<file path="config.mk">
export PLATFORM = asap7
export DESIGN_NAME = host_axil_regs_flat
export DESIGN_NICKNAME = d
export VERILOG_FILES = /design/src/rtl/host_axil_regs_if.sv /design/src/rtl/host_axil_regs.sv /design/src/flat_wrapper.sv
export SDC_FILE = /design/constraint.sdc
export NUM_CORES = 1
export LEC_CHECK = 0
export ABC_AREA = 1
export BUFFER_PORTS_ARGS = -buffer_cell BUFx2_ASAP7_75t_R
export CELL_PAD_IN_SITES_DETAIL_PLACEMENT = 1
export CELL_PAD_IN_SITES_GLOBAL_PLACEMENT = 2
export CORE_ASPECT_RATIO = 0.75
export CORE_MARGIN = 1
export CORE_UTILIZATION = 30
export CORNER = TC
export DETAILED_ROUTE_END_ITERATION = 10
export GPL_TIMING_DRIVEN = 0
export HOLD_SLACK_MARGIN = 2.0
export PLACE_DENSITY_LB_ADDON = 0.1
export SLEW_MARGIN = 20
export SYNTH_ARGS = -nofsm -noshare
export SYNTH_HDL_FRONTEND = slang
export SYNTH_SLANG_ARGS = --single-unit
</file>
<file path="constraint.sdc">
# times in ps, capacitances in fF
create_clock -name clk -period 265 [get_ports clk]
set_input_delay 39.75 -clock clk [delete_from_list [all_inputs] [get_ports clk]]
set_output_delay 39.75 -clock clk [all_outputs]
set_load 2 [all_outputs]
</file>
<file path="src/rtl/host_axil_regs_if.sv">
// AXI-Lite host bus bundle for the GPU register file.
// The master modport is the host side; the slave modport is the register file.
interface host_axil_regs_if;
    logic [31:0] awaddr;
    logic        awvalid;
    logic        awready;
    logic [31:0] wdata;
    logic [3:0]  wstrb;
    logic        wvalid;
    logic        wready;
    logic [1:0]  bresp;
    logic        bvalid;
    logic        bready;
    logic [31:0] araddr;
    logic        arvalid;
    logic        arready;
    logic [31:0] rdata;
    logic [1:0]  rresp;
    logic        rvalid;
    logic        rready;

    modport master (
        output awaddr, awvalid, wdata, wstrb, wvalid, bready, araddr, arvalid, rready,
        input  awready, wready, bresp, bvalid, arready, rdata, rresp, rvalid
    );

    modport slave (
        input  awaddr, awvalid, wdata, wstrb, wvalid, bready, araddr, arvalid, rready,
        output awready, wready, bresp, bvalid, arready, rdata, rresp, rvalid
    );
endinterface

</file>
<file path="src/rtl/host_axil_regs.sv">
// AXI-Lite slave register file between the host bus and the GPU core.
// Map (addr[3:2], addr[31:4] must be zero):
//   0x00 SCRATCH (RW), 0x04 CTRL (RW), 0x08 STATUS (RO), 0x0C ID (RO).
// AW and W are each held in a one-entry buffer; a write commits once both
// are present and no response is outstanding. Reads answer one cycle after
// the AR handshake and hold until accepted.
module host_axil_regs #(
    parameter logic [31:0] ID_VALUE   = 32'h4650_0001,
    parameter logic [31:0] CTRL_RESET = 32'h0000_0001
) (
    input  logic              clk,
    input  logic              rst,
    host_axil_regs_if.slave   host,
    input  logic [31:0]       status_i,
    output logic [31:0]       scratch_o,
    output logic [31:0]       ctrl_o
);

    localparam logic [1:0] RESP_OKAY   = 2'b00;
    localparam logic [1:0] RESP_SLVERR = 2'b10;

    // Write-side holding buffers
    logic        aw_full;
    logic [31:0] aw_addr;
    logic        w_full;
    logic [31:0] w_data;
    logic [3:0]  w_strb;

    // Response and read-data registers
    logic        bvalid_q;
    logic [1:0]  bresp_q;
    logic        rvalid_q;
    logic [31:0] rdata_q;
    logic [1:0]  rresp_q;

    logic [31:0] scratch_q;
    logic [31:0] ctrl_q;

    // Handshakes use only registered ready flags, so no valid->ready path exists.
    logic aw_hs, w_hs, ar_hs, commit;
    assign aw_hs  = host.awvalid && !aw_full;
    assign w_hs   = host.wvalid  && !w_full;
    assign ar_hs  = host.arvalid && !rvalid_q;
    assign commit = aw_full && w_full && !bvalid_q;

    // Write target decode from the buffered address.
    logic wr_mapped, wr_rw;
    assign wr_mapped = (aw_addr[31:4] == 28'd0);
    assign wr_rw     = wr_mapped && !aw_addr[3];

    // Byte-lane addr bits are ignored by the register map.
    logic unused_addr_bits;
    assign unused_addr_bits = ^{aw_addr[1:0], host.araddr[1:0]};

    // Merge new data into an existing word under the byte strobes.
    function automatic logic [31:0] merge_bytes(input logic [31:0] old_word,
                                                input logic [31:0] new_word,
                                                input logic [3:0]  strb);
        logic [31:0] result;
        result = old_word;
        for (int i = 0; i < 4; i++) begin
            if (strb[i]) result[8*i +: 8] = new_word[8*i +: 8];
        end
        return result;
    endfunction

    // AW buffer: fill on handshake, drain on commit.
    // NOTE: sequential state uses <= so every flop samples pre-edge values;
    // blocking here would let later blocks see half-updated state.
    always_ff @(posedge clk) begin
        if (rst) begin
            aw_full <= 1'b0;
        end else if (commit) begin
            aw_full <= 1'b0;
        end else if (aw_hs) begin
            aw_full <= 1'b1;
        end
    end

    // Buffered address/data payloads, qualified by the full flags.
    // NOTE: payload registers are not reset; the full flags gate every use,
    // so only the flags need a known value.
    always_ff @(posedge clk) begin
        if (aw_hs) aw_addr <= host.awaddr;
        if (w_hs) begin
            w_data <= host.wdata;
            w_strb <= host.wstrb;
        end
    end

    // W buffer: fill on handshake, drain on commit.
    always_ff @(posedge clk) begin
        if (rst) begin
            w_full <= 1'b0;
        end else if (commit) begin
            w_full <= 1'b0;
        end else if (w_hs) begin
            w_full <= 1'b1;
        end
    end

    // RW registers: byte-masked update on a commit to SCRATCH or CTRL.
    always_ff @(posedge clk) begin
        if (rst) begin
            scratch_q <= 32'd0;
            ctrl_q    <= CTRL_RESET;
        end else if (commit && wr_rw) begin
            if (!aw_addr[2]) scratch_q <= merge_bytes(scratch_q, w_data, w_strb);
            else             ctrl_q    <= merge_bytes(ctrl_q,    w_data, w_strb);
        end
    end

    // Write response: raised by a commit, held until bready.
    always_ff @(posedge clk) begin
        if (rst) begin
            bvalid_q <= 1'b0;
            bresp_q  <= RESP_OKAY;
        end else if (commit) begin
            bvalid_q <= 1'b1;
            bresp_q  <= wr_rw ? RESP_OKAY : RESP_SLVERR;
        end else if (bvalid_q && host.bready) begin
            bvalid_q <= 1'b0;
        end
    end

    // Read mux for the address currently on araddr.
    logic [31:0] rd_word;
    logic [1:0]  rd_resp;
    // NOTE: defaults first so every path assigns both outputs and no latch forms.
    always_comb begin
        rd_word = 32'd0;
        rd_resp = RESP_SLVERR;
        if (host.araddr[31:4] == 28'd0) begin
            rd_resp = RESP_OKAY;
            case (host.araddr[3:2])
                2'd0:    rd_word = scratch_q;
                2'd1:    rd_word = ctrl_q;
                2'd2:    rd_word = status_i;
                default: rd_word = ID_VALUE;
            endcase
        end
    end

    // Read channel: load on AR handshake, hold until rready.
    always_ff @(posedge clk) begin
        if (rst) begin
            rvalid_q <= 1'b0;
            rdata_q  <= 32'd0;
            rresp_q  <= RESP_OKAY;
        end else if (ar_hs) begin
            rvalid_q <= 1'b1;
            rdata_q  <= rd_word;
            rresp_q  <= rd_resp;
        end else if (rvalid_q && host.rready) begin
            rvalid_q <= 1'b0;
        end
    end

    assign host.awready = !aw_full;
    assign host.wready  = !w_full;
    assign host.bvalid  = bvalid_q;
    assign host.bresp   = bresp_q;
    assign host.arready = !rvalid_q;
    assign host.rvalid  = rvalid_q;
    assign host.rdata   = rdata_q;
    assign host.rresp   = rresp_q;
    assign scratch_o    = scratch_q;
    assign ctrl_o       = ctrl_q;

endmodule

</file>
<file path="src/flat_wrapper.sv">
// flat-port wrapper written by rule: the top's interface ports become plain ports
module host_axil_regs_flat 
#(
    parameter logic [31:0] ID_VALUE   = 32'h4650_0001,
    parameter logic [31:0] CTRL_RESET = 32'h0000_0001
)
  (clk, rst, status_i, scratch_o, ctrl_o, host_awaddr, host_awvalid, host_wdata, host_wstrb, host_wvalid, host_bready, host_araddr, host_arvalid, host_rready, host_awready, host_wready, host_bresp, host_bvalid, host_arready, host_rdata, host_rresp, host_rvalid);
  host_axil_regs_if host_i ();
  input  logic clk;
  input  logic rst;
  input  logic [31:0] status_i;
  output logic [31:0] scratch_o;
  output logic [31:0] ctrl_o;
  input wire logic [$bits(host_i.awaddr)-1:0] host_awaddr;
  input wire logic [$bits(host_i.awvalid)-1:0] host_awvalid;
  input wire logic [$bits(host_i.wdata)-1:0] host_wdata;
  input wire logic [$bits(host_i.wstrb)-1:0] host_wstrb;
  input wire logic [$bits(host_i.wvalid)-1:0] host_wvalid;
  input wire logic [$bits(host_i.bready)-1:0] host_bready;
  input wire logic [$bits(host_i.araddr)-1:0] host_araddr;
  input wire logic [$bits(host_i.arvalid)-1:0] host_arvalid;
  input wire logic [$bits(host_i.rready)-1:0] host_rready;
  output wire logic [$bits(host_i.awready)-1:0] host_awready;
  output wire logic [$bits(host_i.wready)-1:0] host_wready;
  output wire logic [$bits(host_i.bresp)-1:0] host_bresp;
  output wire logic [$bits(host_i.bvalid)-1:0] host_bvalid;
  output wire logic [$bits(host_i.arready)-1:0] host_arready;
  output wire logic [$bits(host_i.rdata)-1:0] host_rdata;
  output wire logic [$bits(host_i.rresp)-1:0] host_rresp;
  output wire logic [$bits(host_i.rvalid)-1:0] host_rvalid;
  assign host_i.awaddr = host_awaddr;
  assign host_i.awvalid = host_awvalid;
  assign host_i.wdata = host_wdata;
  assign host_i.wstrb = host_wstrb;
  assign host_i.wvalid = host_wvalid;
  assign host_i.bready = host_bready;
  assign host_i.araddr = host_araddr;
  assign host_i.arvalid = host_arvalid;
  assign host_i.rready = host_rready;
  assign host_awready = host_i.awready;
  assign host_wready = host_i.wready;
  assign host_bresp = host_i.bresp;
  assign host_bvalid = host_i.bvalid;
  assign host_arready = host_i.arready;
  assign host_rdata = host_i.rdata;
  assign host_rresp = host_i.rresp;
  assign host_rvalid = host_i.rvalid;
  host_axil_regs #(.ID_VALUE(ID_VALUE), .CTRL_RESET(CTRL_RESET)) u_core (.clk(clk), .rst(rst), .host(host_i), .status_i(status_i), .scratch_o(scratch_o), .ctrl_o(ctrl_o));
endmodule
</file>
Yosys cells after proc, flatten, opt, wreduce, memory -nomap -nowiden
Cells that the tools add are included.
W data, S select, Z words.
- register bits: 172
- input port bits: 139
- equality and inequality tests: 2
- mux-type cells: 8
- bitwise operators: 1
- reduce and logical (&&, ||, !) cells: 28
- operators with widths (kind ; count):
    $pmux W32 S3 ; 1
    $logic_not A28 Y1 ; 2
    $mux W32 ; 1
    $reduce_and A3 Y1 ; 8
    $logic_and A1 B1 Y1 ; 9
    $logic_not A1 Y1 ; 5
    $mux W1 ; 4
    $mux W2 ; 2
    $reduce_bool A2 Y1 ; 2
    $eq A2 B1 Y1 const B ; 1
    $eq A2 B2 Y1 const B ; 1
    $logic_not A2 Y1 ; 1
    $reduce_or A2 Y1 ; 1
    $not A1 Y1 ; 1

Logic depth before layout (Yosys ltp)
Gate-level depths: netlist of the first run.
- depth after elaboration: 4
- mapped depth: 9
- gate-level depth less buffers: 9

Worst setup path after synthesis of the first run
Ideal clock, no wire load.
- kind: register -> register
- start: register u_core.w_full
- end: register u_core.scratch_q[24] (netlist: u_core.scratch_o[24])
- library setup time: 20.6 ps
- arrival: 255.6 ps
- required time: 244.4 ps
- slack: -11.2 ps
- stages on the path, launching flop included: 9
- buffers on the path: 0
- cells stage by stage: DFFHQNx1 > NOR3x2 > NAND2x1 > NOR2x1 > NAND3x2 > INVx5 > NAND3x2 > NOR2x1 > NOR2x1
- word-level cells in the longest chain between the ends: 4
- ends and longest elaborated chain (item ; line ; source):
    from (decl) ; host_axil_regs.sv:25 ; logic w_full;
    from (signal assigned) ; host_axil_regs.sv:94 ; w_full <= 1'b0;
    from (signal assigned) ; host_axil_regs.sv:96 ; w_full <= 1'b0;
    from (signal assigned) ; host_axil_regs.sv:98 ; w_full <= 1'b1;
    $logic_and A1 B1 Y1 (2 in series) ; host_axil_regs.sv:44 ; assign commit = aw_full && w_full && !bvalid_q;
    $logic_and A1 B1 Y1 ; host_axil_regs.sv:107 ; end else if (commit && wr_rw) begin
    $reduce_and A3 Y1 (no source line) ; - ;
    to (signal assigned) ; host_axil_regs.sv:108 ; if (!aw_addr[2]) scratch_q <= merge_bytes(scratch_q, w_data, w_strb);
    to (decl) ; host_axil_regs.sv:36 ; logic [31:0] scratch_q;
Every way passes these cells.
A chain may end at the register's enable or synchronous reset.

Worst setup path in the final report of the first run
- start: register u_core.bvalid_q (netlist: u_core.host.bvalid)
- end: register u_core.scratch_q[26] (netlist: u_core.scratch_o[26])
- word-level cells in the longest chain between the ends: 4
- ends and longest elaborated chain (item ; line ; source):
    from (decl) ; host_axil_regs.sv:30 ; logic bvalid_q;
    from (signal assigned) ; host_axil_regs.sv:116 ; bvalid_q <= 1'b0;
    from (signal assigned) ; host_axil_regs.sv:119 ; bvalid_q <= 1'b1;
    from (signal assigned) ; host_axil_regs.sv:122 ; bvalid_q <= 1'b0;
    $logic_not A1 Y1 ; host_axil_regs.sv:44 ;
    $logic_and A1 B1 Y1 ; host_axil_regs.sv:44 ;
    $logic_and A1 B1 Y1 ; host_axil_regs.sv:107 ;
    $reduce_and A3 Y1 (no source line) ; - ;
Every way passes these cells.

==> impl_summary.txt, run 1 <==
----------------------------------------------------
[Run status]
  Outcome ... finished, violations left
  Violated checks ... negative setup slack

[Cells and area]
  Post-route standard cell area excluding fillers ... 160 um^2
  Count of inserted antenna diode cells ... 0
  Fraction of final layout cells sized beyond drive strength 1 ... 0.399
  Total number of nets in the final design ... approximately 1500
  Synth-to-Final Area Change ... 36.1%
  Number of fillers in the final layout ... 2593

[Die]
  Width of the die ... 24.9 um
  Height of the chip ... 19.1 um
  Effective utilization at floorplan ... 0.303
  Count of boundary I/O pins ... 244
  Row Count ... 63
  Core Region ... 388 um^2
  Die area ... 476 um^2

[Global routing]
  Gr usage total ... 0.0846
  Wire length of the first global-routing pass ... 4880 um
  Via count of the first global-routing pass ... approximately 9000
  Largest net degree at the start of global routing ... 17
  Overflow left after global routing ... 0

[STA]
  Setup-failing EPs final ... 64
  Hold Vio Cnt, Final ... 0
  Final Cycle Share ... 1.07
  Slew headroom ... 0.616
  Tightest Pin Transition ... 123 ps
  Maximum frequency from static timing analysis ... 3540 MHz
  Setup skew after layout ... 7.46 ps
  Min setup slack post-route ... -17.4 ps
  Clock period minus worst slack ... approximately 280 ps
  Setup repair after global routing missed its margin ... true
  Sum of negative setup slack ... -895 ps
  Max Slew Vio Count ... 0

[Worst setup path]
  Depth of the worst register-to-register path ... 9
  Crit path capture type ... register
  Startpoint type of the worst setup path ... register
  Reg-to-reg slack, setup ... -17 ps
  Crit Path Max Fanout ... 8
  Arr. time, crit path ... 347 ps
  Worst r2r dst ... u_core.scratch_o[26]
  Critical register-to-register path startpoint ... u_core.host.bvalid
  Required time worst endpoint ... 329 ps
  Path type of the worst setup path ... register to register

[Synthesis]
  Most frequent cells after synthesis ... 212 x NOR2x1_ASAP7_75t_R, 175 x INVx1_ASAP7_75t_R, 168 x DFFHQNx1_ASAP7_75t_R
  Syn avg cell area ... 0.122 um^2
  Portion of synthesized cell area occupied by the leading cell type ... 0.417
  #FFs+latches synth ... 168
  Biggest area contributors in the synthesized netlist ... DFFHQNx1_ASAP7_75t_R 42%, NOR2x1_ASAP7_75t_R 16%, AO21x1_ASAP7_75t_R 6.8%
  Distinct cells, synth ... 24
  Most frequent cell after synthesis ... NOR2x1_ASAP7_75t_R
  Async S/R FF share, synth ... 0
  Number of warning messages in the yosys log ... 1
  Netlist Area Pre-Place ... 118 um^2
  Number of cells produced by synthesis ... 960
  Cell type with the highest aggregate area in the netlist ... DFFHQNx1_ASAP7_75t_R
  Fraction of the yosys area taken by sequential cells ... 0.417
  Post-synth top flop ... DFFHQNx1_ASAP7_75t_R

[Hold path]
  Capture endpoint of the worst hold path ... u_core.host.rdata[24]
  Cell depth of the worst hold path ... 4
  Hold Path Class ... input pin to register
  Hold path startpoint ... status_i[24]

[Clock tree]
  CTS Sinks ... 168
  TritonCTS buffer count ... 17
  Clock-pin slew on the worst setup and hold paths ... 13 ps
  Max Root-Sink Buffers ... 2
  Cell at the root of the clock tree ... BUFx8_ASAP7_75t_R
  Skew-Pair Late Insertion Delay ... 81 ps
  Clock tree from TritonCTS ... done
  Number of levels in the clock H-tree ... 4

[Place]
  Buffers on Ports ... 234
  Total half-perimeter wirelength after legalization and detailed placement ... 2540 um
  Final weighted congestion in routability-driven placement ... ~0.54
  Post-detailed-placement cell area ... 138 um^2

[Flow run]
  Maximum capacitance violations ... 0

[Routing]
  Via density per instance ... 5.92
  Post-detailed-route count of antenna-violating nets ... 0
  1st-iter DRT viols ... 124
  Final wirelength ... 3260 um
  Detailed-routing iteration count for the pre-antenna-repair pass ... 4
  Count of unresolved DRC violations after routing ... 0
  Via count ... about 9000
  Average wire length per cell after detail routing ... 2.15 um

[Pwr]
  Total Power Consumption ... between 2 and 2.5 mW
  Maximum ir drop on the vdd rail ... between 5000 and 6000 uV
  Power density over cell area ... between 10000 and 15000 nW/um^2
  Reported leakage power ... 148 nW

----------------------------------------------------
layout by cell type (no fill, tap or decap), types with 2 or more instances in the layout:
master / netlist / layout
BUFx4f_ASAP7_75t_R: 0 / 4
OA211x2_ASAP7_75t_R: 3 / 3
BUFx24_ASAP7_75t_R: 0 / 2
AO22x1_ASAP7_75t_R: 26 / 26
AO221x1_ASAP7_75t_R: 6 / 6
OR4x1_ASAP7_75t_R: 7 / 7
BUFx3_ASAP7_75t_R: 0 / 23
AOI21x1_ASAP7_75t_R: 33 / 33
BUFx16f_ASAP7_75t_R: 0 / 16
INVx1_ASAP7_75t_R: 175 / 175
DFFHQNx2_ASAP7_75t_R: 0 / 2
AND2x2_ASAP7_75t_R: 38 / 38
TIELOx1_ASAP7_75t_R: 1 / 2
BUFx2_ASAP7_75t_R: 46 / 427
OA21x2_ASAP7_75t_R: 8 / 8
OAI21x1_ASAP7_75t_R: 63 / 63
NOR3x2_ASAP7_75t_R: 1 / 9
NOR2x1_ASAP7_75t_R: 212 / 211
AO21x1_ASAP7_75t_R: 92 / 92
NAND3x2_ASAP7_75t_R: 10 / 10
INVx2_ASAP7_75t_R: 2 / 2
NAND2x1_ASAP7_75t_R: 55 / 54
BUFx10_ASAP7_75t_R: 0 / 4
INVx3_ASAP7_75t_R: 0 / 2
DFFHQNx1_ASAP7_75t_R: 168 / 166
how the worst max path moves through the flow:
stage                             from              endpoint  slack [ps]  depth (start not counted)
finish              u_core.host.bvalid  u_core.scratch_o[26]         -17                          9
global route        u_core.aw_addr[10]     u_core.ctrl_o[21]         -32                          9
CTS                 u_core.host.bvalid      u_core.ctrl_o[2]         -21                          9
detailed placement  u_core.host.bvalid     u_core.ctrl_o[26]         -27                          9
global placement    u_core.host.bvalid     u_core.ctrl_o[26]         -27                          9
floorplan           u_core.host.bvalid  u_core.scratch_o[24]          -5                          9
metal layers:
layer	GRT usage	share of wire	wire length, um
M7	0	0	0
M6	0	0	0
M5	0.0320	0.054	176
M4	0.0329	0.064	210
M3	0.151	0.43	1390
M2	0.201	0.46	1490
timing repair:
item,CTS,global route
setup endpoints to repair,93,69
hold buffers,147,1
setup buffers,18,3
pin swaps,30,19
gates resized for setup,14,0
hold endpoints to repair,81,1
where the power goes:
part | leakage [nW] | switching (mW) | internal [mW] | total (mW)
clock | 11.9 | 0.323 | 0.601 | 0.925
combinational | 98.8 | 0.155 | 0.141 | 0.297
sequential | 37.6 | 0.0416 | 0.823 | 0.865
registers in the layout (all words and copies together) (netlist names):
name / cells
u_core.aw_addr: 30
u_core.w_strb: 4
u_core.w_full: 1
u_core.host.bvalid: 1
u_core.w_data: 32
u_core.ctrl_o: 32
u_core.host.rvalid: 1
u_core.aw_full: 1
u_core.scratch_o: 32
u_core.host.rdata: 32
u_core.host.bresp: 1
u_core.host.rresp: 1
kinds of logic after synthesis:
group | Yosys count | share of synthesized area
simple gates | 334 | 0.275
buf+inv | 225 | 0.0963
flops | 168 | 0.417
other cells | 1 | 0.000372
compound gates | 232 | 0.212
critical path, cell delays in order, from the launching register on:
cell and delay (ps):
DFFHQNx1_ASAP7_75t_R 63, INVx4_ASAP7_75t_R 16, NOR3x2_ASAP7_75t_R 14, NAND2x1_ASAP7_75t_R 18
NOR2x1_ASAP7_75t_R 18, NAND3x2_ASAP7_75t_R 29, INVx6_ASAP7_75t_R 25, NAND3x2_ASAP7_75t_R 41
NOR2x1_ASAP7_75t_R 22, NOR2x1_ASAP7_75t_R 14
stage by stage:
stage,setup slack [ps],cells,hold WS (ps),utilization
after CTS,-21.2,1517,2.24,0.412
after global routing,-31.7,1521,2.62,0.413
after floorplan,-5.22,961,47.9,-
final,-17.4,1521,5.24,0.413
after global placement,-26.7,1321,59.2,0.357
after detailed placement,-26.9,1321,58.9,0.357
cell type report:
type / instances / area, um^2 / area share
clock buffer: 29 / 7.61 / 0.0476
clock inverter: 2 / 0.146 / 0.000911
tie: 2 / 0.0875 / 0.000547
sequential: 168 / 49.0 / 0.306
timing repair buffer: 403 / 29.7 / 0.186
buffer: 46 / 3.40 / 0.0212
tap: 126 / 3.67 / 0.0230
multi-input combinational: 566 / 58.3 / 0.365
inverter: 179 / 7.98 / 0.0498
Note: power is estimated with default switching activity, not from simulation.
==> run 2: changes to the inputs <==
CORE_MARGIN = 1.2   (was 1)
GPL_TIMING_DRIVEN = 1   (was 0)
==> run 2 against run 1 <==
  * The flow still finishes with violations (negative setup slack)
  * Combinational power grew 3%
  * Register-to-register slack gained 4 ps
  * Routed wire length fell by 4.2%
  * Cell area grew 0.29%
  * Core utilization up 0.79 points
  * Flip-flop and latch count unchanged
  * Non-clock buffer count shrank 12
  * Critical path type unchanged
  * Critical endpoint is now u_core.scratch_o[22]
==> impl_summary.txt, run 2 (synthesized netlist as in run 1, its figures left out) <==
----------------------------------------------------
[Clock tree]
  CTS Sinks ... 168 (unchanged)
  Clock tree from TritonCTS ... done (unchanged)
  Cell at the root of the clock tree ... BUFx8_ASAP7_75t_R (unchanged)
  Number of levels in the clock H-tree ... 4 (unchanged)
  Clock-pin slew on the worst setup and hold paths ... 15 ps (was 13 ps)
  Max Root-Sink Buffers ... 2 (unchanged)
  TritonCTS buffer count ... 17 (unchanged)
  Skew-Pair Late Insertion Delay ... 81 ps (about the same)

[STA]
  Slew headroom ... 0.696 (was 0.616)
  Setup skew after layout ... 7.84 ps (was 7.46 ps)
  Setup-failing EPs final ... 64 (unchanged)
  Final Cycle Share ... 1.05 (was 1.07)
  Clock period minus worst slack ... 279 ps (was 282 ps)
  Tightest Pin Transition ... 97.3 ps (was 123 ps)
  Setup repair after global routing missed its margin ... true (unchanged)
  Maximum frequency from static timing analysis ... 3590 MHz (was 3540 MHz)
  Hold Vio Cnt, Final ... 0 (unchanged)
  Max Slew Vio Count ... 0 (unchanged)
  Min setup slack post-route ... -13.6 ps (was -17.4 ps)
  Final hold slack ... 6.21 ps (was 5.24 ps)

[Cells and area]
  Most frequent cells in the layout ... 378 x BUFx2_ASAP7_75t_R, 212 x NOR2x1_ASAP7_75t_R, 174 x INVx1_ASAP7_75t_R (was 427 x BUFx2_ASAP7_75t_R, 211 x NOR2x1_ASAP7_75t_R, 175 x INVx1_ASAP7_75t_R)
  Total number of nets in the final design ... 1510 (was 1522)
  Fraction of final layout cells sized beyond drive strength 1 ... 0.390 (was 0.399)
  Count of inserted antenna diode cells ... 0 (unchanged)
  Synth-to-Final Area Change ... 36.5% (was 36.1%)
  Final design utilization ... 0.421 (was 0.413)
  Number of fillers in the final layout ... 2560 (was 2593)
  Leading cell type in the layout, fill and taps excluded ... BUFx2_ASAP7_75t_R (unchanged)

[Routing]
  Post-detailed-route count of antenna-violating nets ... 0 (unchanged)
  M3 layer wire length in the routed design ... 1280 um (was 1390 um)
  1st-iter DRT viols ... 65 (was 124)
  Average wire length per cell after detail routing ... 2.07 um (was 2.15 um)
  Count of unresolved DRC violations after routing ... 0 (unchanged)
  Via count ... 8983 (was 9006)
  Total length of routed M4 wires ... 185 um (was 210 um)
  Via density per instance ... 5.96 (was 5.92)
  Final wirelength ... 3130 um (was 3260 um)
  Detailed-routing iteration count for the pre-antenna-repair pass ... 4 (unchanged)
  Detailed-routing wirelength on M2 ... 1460 um (was 1490 um)

[Pwr]
  Maximum ir drop on the vdd rail ... 4800 uV (was 5410 uV)
  Power density over cell area ... 12900 nW/um^2 (was 13000 nW/um^2)
  Reported leakage power ... 151 nW (was 148 nW)
  Total Power Consumption ... 2.07 mW (was 2.09 mW)

[Worst setup path]
  Depth of the worst register-to-register path ... 9 (unchanged)
  Path type of the worst setup path ... register to register (unchanged)
  Arr. time, crit path ... 343 ps (was 347 ps)
  Crit path capture type ... register (unchanged)
  Required time worst endpoint ... 329 ps (about the same)
  Startpoint type of the worst setup path ... register (unchanged)
  Crit Path Max Fanout ... 8 (unchanged)

[Hold path]
  Cell depth of the worst hold path ... 4 (unchanged)
  Hold Path Class ... input pin to register (unchanged)

[Die]
  Width of the die ... 25.3 um (was 24.9 um)
  Height of the chip ... 19.5 um (was 19.1 um)
  Die area ... 494 um^2 (was 476 um^2)
  Count of boundary I/O pins ... 244 (unchanged)
  Row Count ... 62 (was 63)
  Core Region ... 381 um^2 (was 388 um^2)
  Effective utilization at floorplan ... 0.308 (was 0.303)

[Place]
  Total half-perimeter wirelength after legalization and detailed placement ... 2360 um (was 2540 um)
  Final weighted congestion in routability-driven placement ... 0.533 (was 0.540)
  Buffers on Ports ... 237 (was 234)

[Global routing]
  Via count of the first global-routing pass ... 8833 (was 8984)
  Wire length of the first global-routing pass ... 4750 um (was 4880 um)
  Overflow left after global routing ... 0 (unchanged)
  Gr usage total ... 0.0773 (was 0.0846)
  Largest net degree at the start of global routing ... 39 (was 17)

[Run status]
  Violated checks ... negative setup slack (unchanged)
  Outcome ... finished, violations left (unchanged)

[Flow run]
  Maximum capacitance violations ... 0 (unchanged)

----------------------------------------------------
[run 2: where the power goes]
part	total, mW	leakage (nW)	internal, mW	switching (mW)
logic	0.306	102	0.154	0.152
clock network	0.904	11.6	0.541	0.363
registers	0.861	37.6	0.822	0.0390
[run 2: routing by layer]
| metal | track usage | up-vias | part of all wire |
|---|---|---|---|
| M6 | 0 | 0 | 0 |
| M5 | 0.0331 | 0 | 0.063 |
| M1 | - | 3781 | - |
| M3 | 0.136 | 333 | 0.41 |
| M4 | 0.0277 | 165 | 0.059 |
| M7 | 0 | - | 0 |
| M2 | 0.185 | 4704 | 0.47 |
[run 2: final cells by class]
cell class,count,area (um^2),area share
Clock buffer,21,6.42,0.0400
Clock inverter,11,1.79,0.0112
Inverter,179,8.00,0.0499
Multi-Input combinational cell,566,57.7,0.360
Sequential cell,168,49.0,0.305
Tap cell,124,3.62,0.0225
Tie cell,2,0.0875,0.000545
Timing Repair Buffer,437,33.8,0.211
[run 2: through the flow]
step | setup TNS [ps] | setup WS (ps) | instances | instance area, um^2
after floorplan | -175 | -5.22 | 961 | 118
after global placement | -1111 | -25.8 | 1329 | 141
after detailed placement | -1309 | -28.3 | 1329 | 141
after CTS | -680 | -13.2 | 1508 | 160
after global routing | -1571 | -28.5 | 1508 | 160
final | -551 | -13.6 | 1508 | 160
[run 2: critical path, cell delays in order, from the launching register on]
cell and delay [ps]:
DFFHQNx1_ASAP7_75t_R 56, NAND2x1_ASAP7_75t_R 20, NOR2x1_ASAP7_75t_R 13, NAND2x1_ASAP7_75t_R 19
NOR2x1_ASAP7_75t_R 22, NAND3x2_ASAP7_75t_R 23, INVx6_ASAP7_75t_R 23, NAND3x2_ASAP7_75t_R 44
NOR2x1_ASAP7_75t_R 24, NOR2x1_ASAP7_75t_R 12
[run 2: final timing paths]
path / startpoint / end / slack, ps
worst max-delay path: u_core.aw_addr[7] / u_core.scratch_o[22] / -14
worst min-delay path: status_i[19] / u_core.host.rdata[19] / 6
worst max register to register: u_core.aw_addr[7] / u_core.scratch_o[22] / -14
worst min register to register: u_core.host.rresp[1] / u_core.host.rresp[1] / 60
[run 2: what timing repair did]
item                                   CTS  global route
endpoints found under the hold margin   79             0
gates resized for setup                  5             0
setup endpoints to repair               64            64
cloned                                   0             0
pin swaps                               21            15
hold buffers                           141             0
setup buffers                            6             0
==> run 3: changes to the inputs <==
BUFFER_PORTS_ARGS = unset   (was -buffer_cell BUFx2_ASAP7_75t_R)
CORE_UTILIZATION = 35   (was 30)
DONT_BUFFER_PORTS = 1   (was unset)
==> run 3 against run 2 <==
  * The run still ends with negative setup slack unresolved
  * Worst hold slack better by 0.89 ps
  * Fmax down 1.0%
  * First-iteration DRC count up 9.2%
  * Critical path depth unchanged
  * Count of clock-buffer cells in the layout down 1
  * Clock power down 26%
  * Non-clock buffer count down 79
  * Via count down 1.6%
  * Largest cell class unchanged
==> impl_summary.txt, run 3 (synthesized netlist as in run 1, its figures left out) <==
----------------------------------------------------
[Flow run]
  Maximum capacitance violations ... 0 (unchanged)

[Pwr]
  Power density over cell area ... 12300 nW/um^2 (was 12900 nW/um^2)
  Reported leakage power ... 136 nW (was 151 nW)
  Maximum ir drop on the vdd rail ... 4180 uV (was 4800 uV)

[Worst setup path]
  Crit path capture type ... register (unchanged)
  Gate family responsible for the most delay along the worst path ... simple AND/OR/NAND/NOR gates (unchanged)
  Path type of the worst setup path ... register to register (unchanged)
  Required time worst endpoint ... 336 ps (was 329 ps)
  Crit Path Max Fanout ... 8 (unchanged)
  Arr. time, crit path ... 352 ps (was 343 ps)
  Startpoint type of the worst setup path ... register (unchanged)
  CP max-delay cell ... DFFHQNx1_ASAP7_75t_R (unchanged)
  Depth of the worst register-to-register path ... 9 (unchanged)
  CP peak stage delay ... 58 ps (was 56 ps)
  Reg-to-reg slack, setup ... -16 ps (was -14 ps)
  Critical path buffer and inverter count ... 1 (unchanged)
  CP cell instances ... NAND2x1 -> NOR2x1 -> NAND2x1 -> NOR2x1 -> NAND3x2 -> INVx6 -> NAND3x2 -> NOR2x1 -> NOR2x1 (unchanged)
  Library cell appearing most often on the critical path ... NOR2x1_ASAP7_75t_R (unchanged)
  Critical register-to-register path startpoint ... u_core.aw_addr[8] (was u_core.aw_addr[7])
  Worst r2r dst ... u_core.ctrl_o[1] (was u_core.scratch_o[22])

[Cells and area]
  Leading cell type in the layout, fill and taps excluded ... BUFx2_ASAP7_75t_R (unchanged)
  Synth-to-Final Area Change ... 29.4% (was 36.5%)
  Fraction of final layout cells sized beyond drive strength 1 ... 0.356 (was 0.390)
  Total number of nets in the final design ... 1431 (was 1510)
  Count of inserted antenna diode cells ... 0 (unchanged)
  Final instance count without filler cells ... 1421 (was 1508)
  Most frequent cells in the layout ... 296 x BUFx2_ASAP7_75t_R, 211 x NOR2x1_ASAP7_75t_R, 174 x INVx1_ASAP7_75t_R (was 378 x BUFx2_ASAP7_75t_R, 212 x NOR2x1_ASAP7_75t_R, 174 x INVx1_ASAP7_75t_R)
  Number of fillers in the final layout ... 2234 (was 2560)
  Post-route standard cell area excluding fillers ... 152 um^2 (was 160 um^2)

[Hold path]
  Cell depth of the worst hold path ... 4 (unchanged)
  Capture endpoint of the worst hold path ... u_core.w_data[28] (was u_core.host.rdata[19])
  Hold path startpoint ... host_wdata[28] (was status_i[19])
  Hold Path Class ... input pin to register (unchanged)

[Routing]
  1st-iter DRT viols ... 71 (was 65)
  Detailed-routing iteration count for the pre-antenna-repair pass ... 4 (unchanged)
  Via density per instance ... 6.22 (was 5.96)
  Average wire length per cell after detail routing ... 2.25 um (was 2.07 um)
  Via count ... 8839 (was 8983)
  Count of unresolved DRC violations after routing ... 0 (unchanged)
  Final wirelength ... 3200 um (was 3130 um)
  Post-detailed-route count of antenna-violating nets ... 0 (unchanged)

[Die]
  Core Region ... 331 um^2 (was 381 um^2)
  Height of the chip ... 18.3 um (was 19.5 um)
  Effective utilization at floorplan ... 0.355 (was 0.308)
  Die area ... 430 um^2 (was 494 um^2)
  Count of boundary I/O pins ... 244 (unchanged)
  Width of the die ... 23.6 um (was 25.3 um)
  Row Count ... 58 (was 62)

[Global routing]
  Gr usage total ... 0.0864 (was 0.0773)
  Via count of the first global-routing pass ... 8527 (was 8833)
  Largest net degree at the start of global routing ... 47 (was 39)
  Overflow left after global routing ... 0 (unchanged)
  Wire length of the first global-routing pass ... 4660 um (was 4750 um)

[STA]
  Setup-failing EPs final ... 64 (unchanged)
  Max Slew Vio Count ... 0 (unchanged)
  Sum of negative setup slack ... -790 ps (was -551 ps)
  Clock period minus worst slack ... 281 ps (was 279 ps)
  Tightest Pin Transition ... 231 ps (was 97.3 ps)
  Slew headroom ... 0.279 (was 0.696)
  Hold Vio Cnt, Final ... 0 (unchanged)
  Setup skew after layout ... 6.14 ps (was 7.84 ps)
  Min setup slack post-route ... -16.4 ps (was -13.6 ps)
  Final Cycle Share ... 1.06 (was 1.05)
  Maximum frequency from static timing analysis ... 3550 MHz (was 3590 MHz)
  Setup repair after global routing missed its margin ... true (unchanged)
  Final hold slack ... 7.09 ps (was 6.21 ps)

[Place]
  Post-detailed-placement cell area ... 123 um^2 (was 141 um^2)
  Buffers on Ports ... 0 (was 237)
  Final weighted congestion in routability-driven placement ... 0.547 (was 0.533)
  Total placed cells including tap cells ... 1086 (was 1329)
  Total half-perimeter wirelength after legalization and detailed placement ... 2270 um (was 2360 um)
  Worst setup slack before clock tree synthesis ... -31.3 ps (was -28.3 ps)

[Clock tree]
  Max Root-Sink Buffers ... 2 (unchanged)
  CTS Sinks ... 168 (unchanged)
  Clock-pin slew on the worst setup and hold paths ... 19 ps (was 15 ps)
  Cell at the root of the clock tree ... BUFx4_ASAP7_75t_R (was BUFx8_ASAP7_75t_R)
  Skew-Pair Late Insertion Delay ... 87 ps (was 81 ps)
  Number of levels in the clock H-tree ... 4 (unchanged)
  Clock tree from TritonCTS ... done (unchanged)
  TritonCTS buffer count ... 17 (unchanged)

[Run status]
  Violated checks ... negative setup slack (unchanged)
  Outcome ... finished, violations left (unchanged)

----------------------------------------------------
[run 3: cell types whose count changed in the layout (fill, tap and decap cells not counted), moves of 2 or more]
cell,change
BUFx16f_ASAP7_75t_R,-16
INVx6_ASAP7_75t_R,+2
BUFx4f_ASAP7_75t_R,-2
BUFx6f_ASAP7_75t_R,-7
BUFx24_ASAP7_75t_R,-2
NOR3x1_ASAP7_75t_R,-3
BUFx10_ASAP7_75t_R,+18
BUFx2_ASAP7_75t_R,-82
BUFx3_ASAP7_75t_R,+11
NOR3x2_ASAP7_75t_R,+3
[run 3: what timing repair did]
item / CTS / global route
pin swaps: 13 / 10
hold buffers: 226 / 70
resized for setup: 8 / 1
setup buffers: 6 / 1
setup endpoints to repair: 64 / 64
hold endpoints to repair: 114 / 59
[run 3: how the worst max path moves through the flow]
| stage | start | end | slack [ps] | cells past startpoint |
|---|---|---|---|---|
| floorplan | u_core.host.bvalid | u_core.scratch_o[24] | -5 | 9 |
| global placement | u_core.aw_addr[12] | u_core.scratch_o[21] | -27 | 9 |
| detailed placement | u_core.aw_addr[12] | u_core.scratch_o[14] | -31 | 9 |
| CTS | u_core.aw_addr[4] | u_core.scratch_o[14] | -18 | 9 |
| global route | u_core.aw_addr[4] | u_core.ctrl_o[3] | -33 | 9 |
| finish | u_core.aw_addr[8] | u_core.ctrl_o[1] | -16 | 9 |
[run 3: layer usage]
layer / track usage / wire [um] / part of all wire / vias to the layer above
M7: 0 / 0 / 0 / -
M5: 0.0327 / 164 / 0.051 / 0
M6: 0 / 0 / 0 / 0
M2: 0.195 / 1350 / 0.42 / 4660
M3: 0.160 / 1430 / 0.45 / 401
M1: - / - / - / 3620
M4: 0.0382 / 252 / 0.079 / 158
[run 3: area by class of cell]
type	instances	area, um^2	share of cell area
Clock inverter	12	1.91	0.0126
Sequential cell	168	49.0	0.322
Inverter	179	8.00	0.0526
Multi-Input combinational cell	566	58.2	0.382
Clock buffer	20	3.98	0.0262
Tap cell	116	3.38	0.0222
Timing Repair Buffer	358	27.6	0.181
Tie cell	2	0.0875	0.000575
[run 3: worst reg2reg max path: stages, from the launching register on]
cell	delay, ps
DFFHQNx1_ASAP7_75t_R	58
NAND2x1_ASAP7_75t_R	22
NOR2x1_ASAP7_75t_R	18
NAND2x1_ASAP7_75t_R	18
NOR2x1_ASAP7_75t_R	19
NAND3x2_ASAP7_75t_R	24
INVx6_ASAP7_75t_R	25
NAND3x2_ASAP7_75t_R	41
NOR2x1_ASAP7_75t_R	29
NOR2x1_ASAP7_75t_R	13
[run 3: report_power, final]
part           switching (mW)  internal (mW)  total, mW
clock                   0.331          0.340      0.671
combinational           0.165          0.175      0.340
sequential             0.0411          0.817      0.859
[run 3: metrics by stage]
stage	power, mW	utilization
final	1.87	0.460
after global routing	1.92	0.460
after CTS	1.86	0.444
after detailed placement	1.11	0.372
after global placement	1.11	0.372
after floorplan	1.06	-
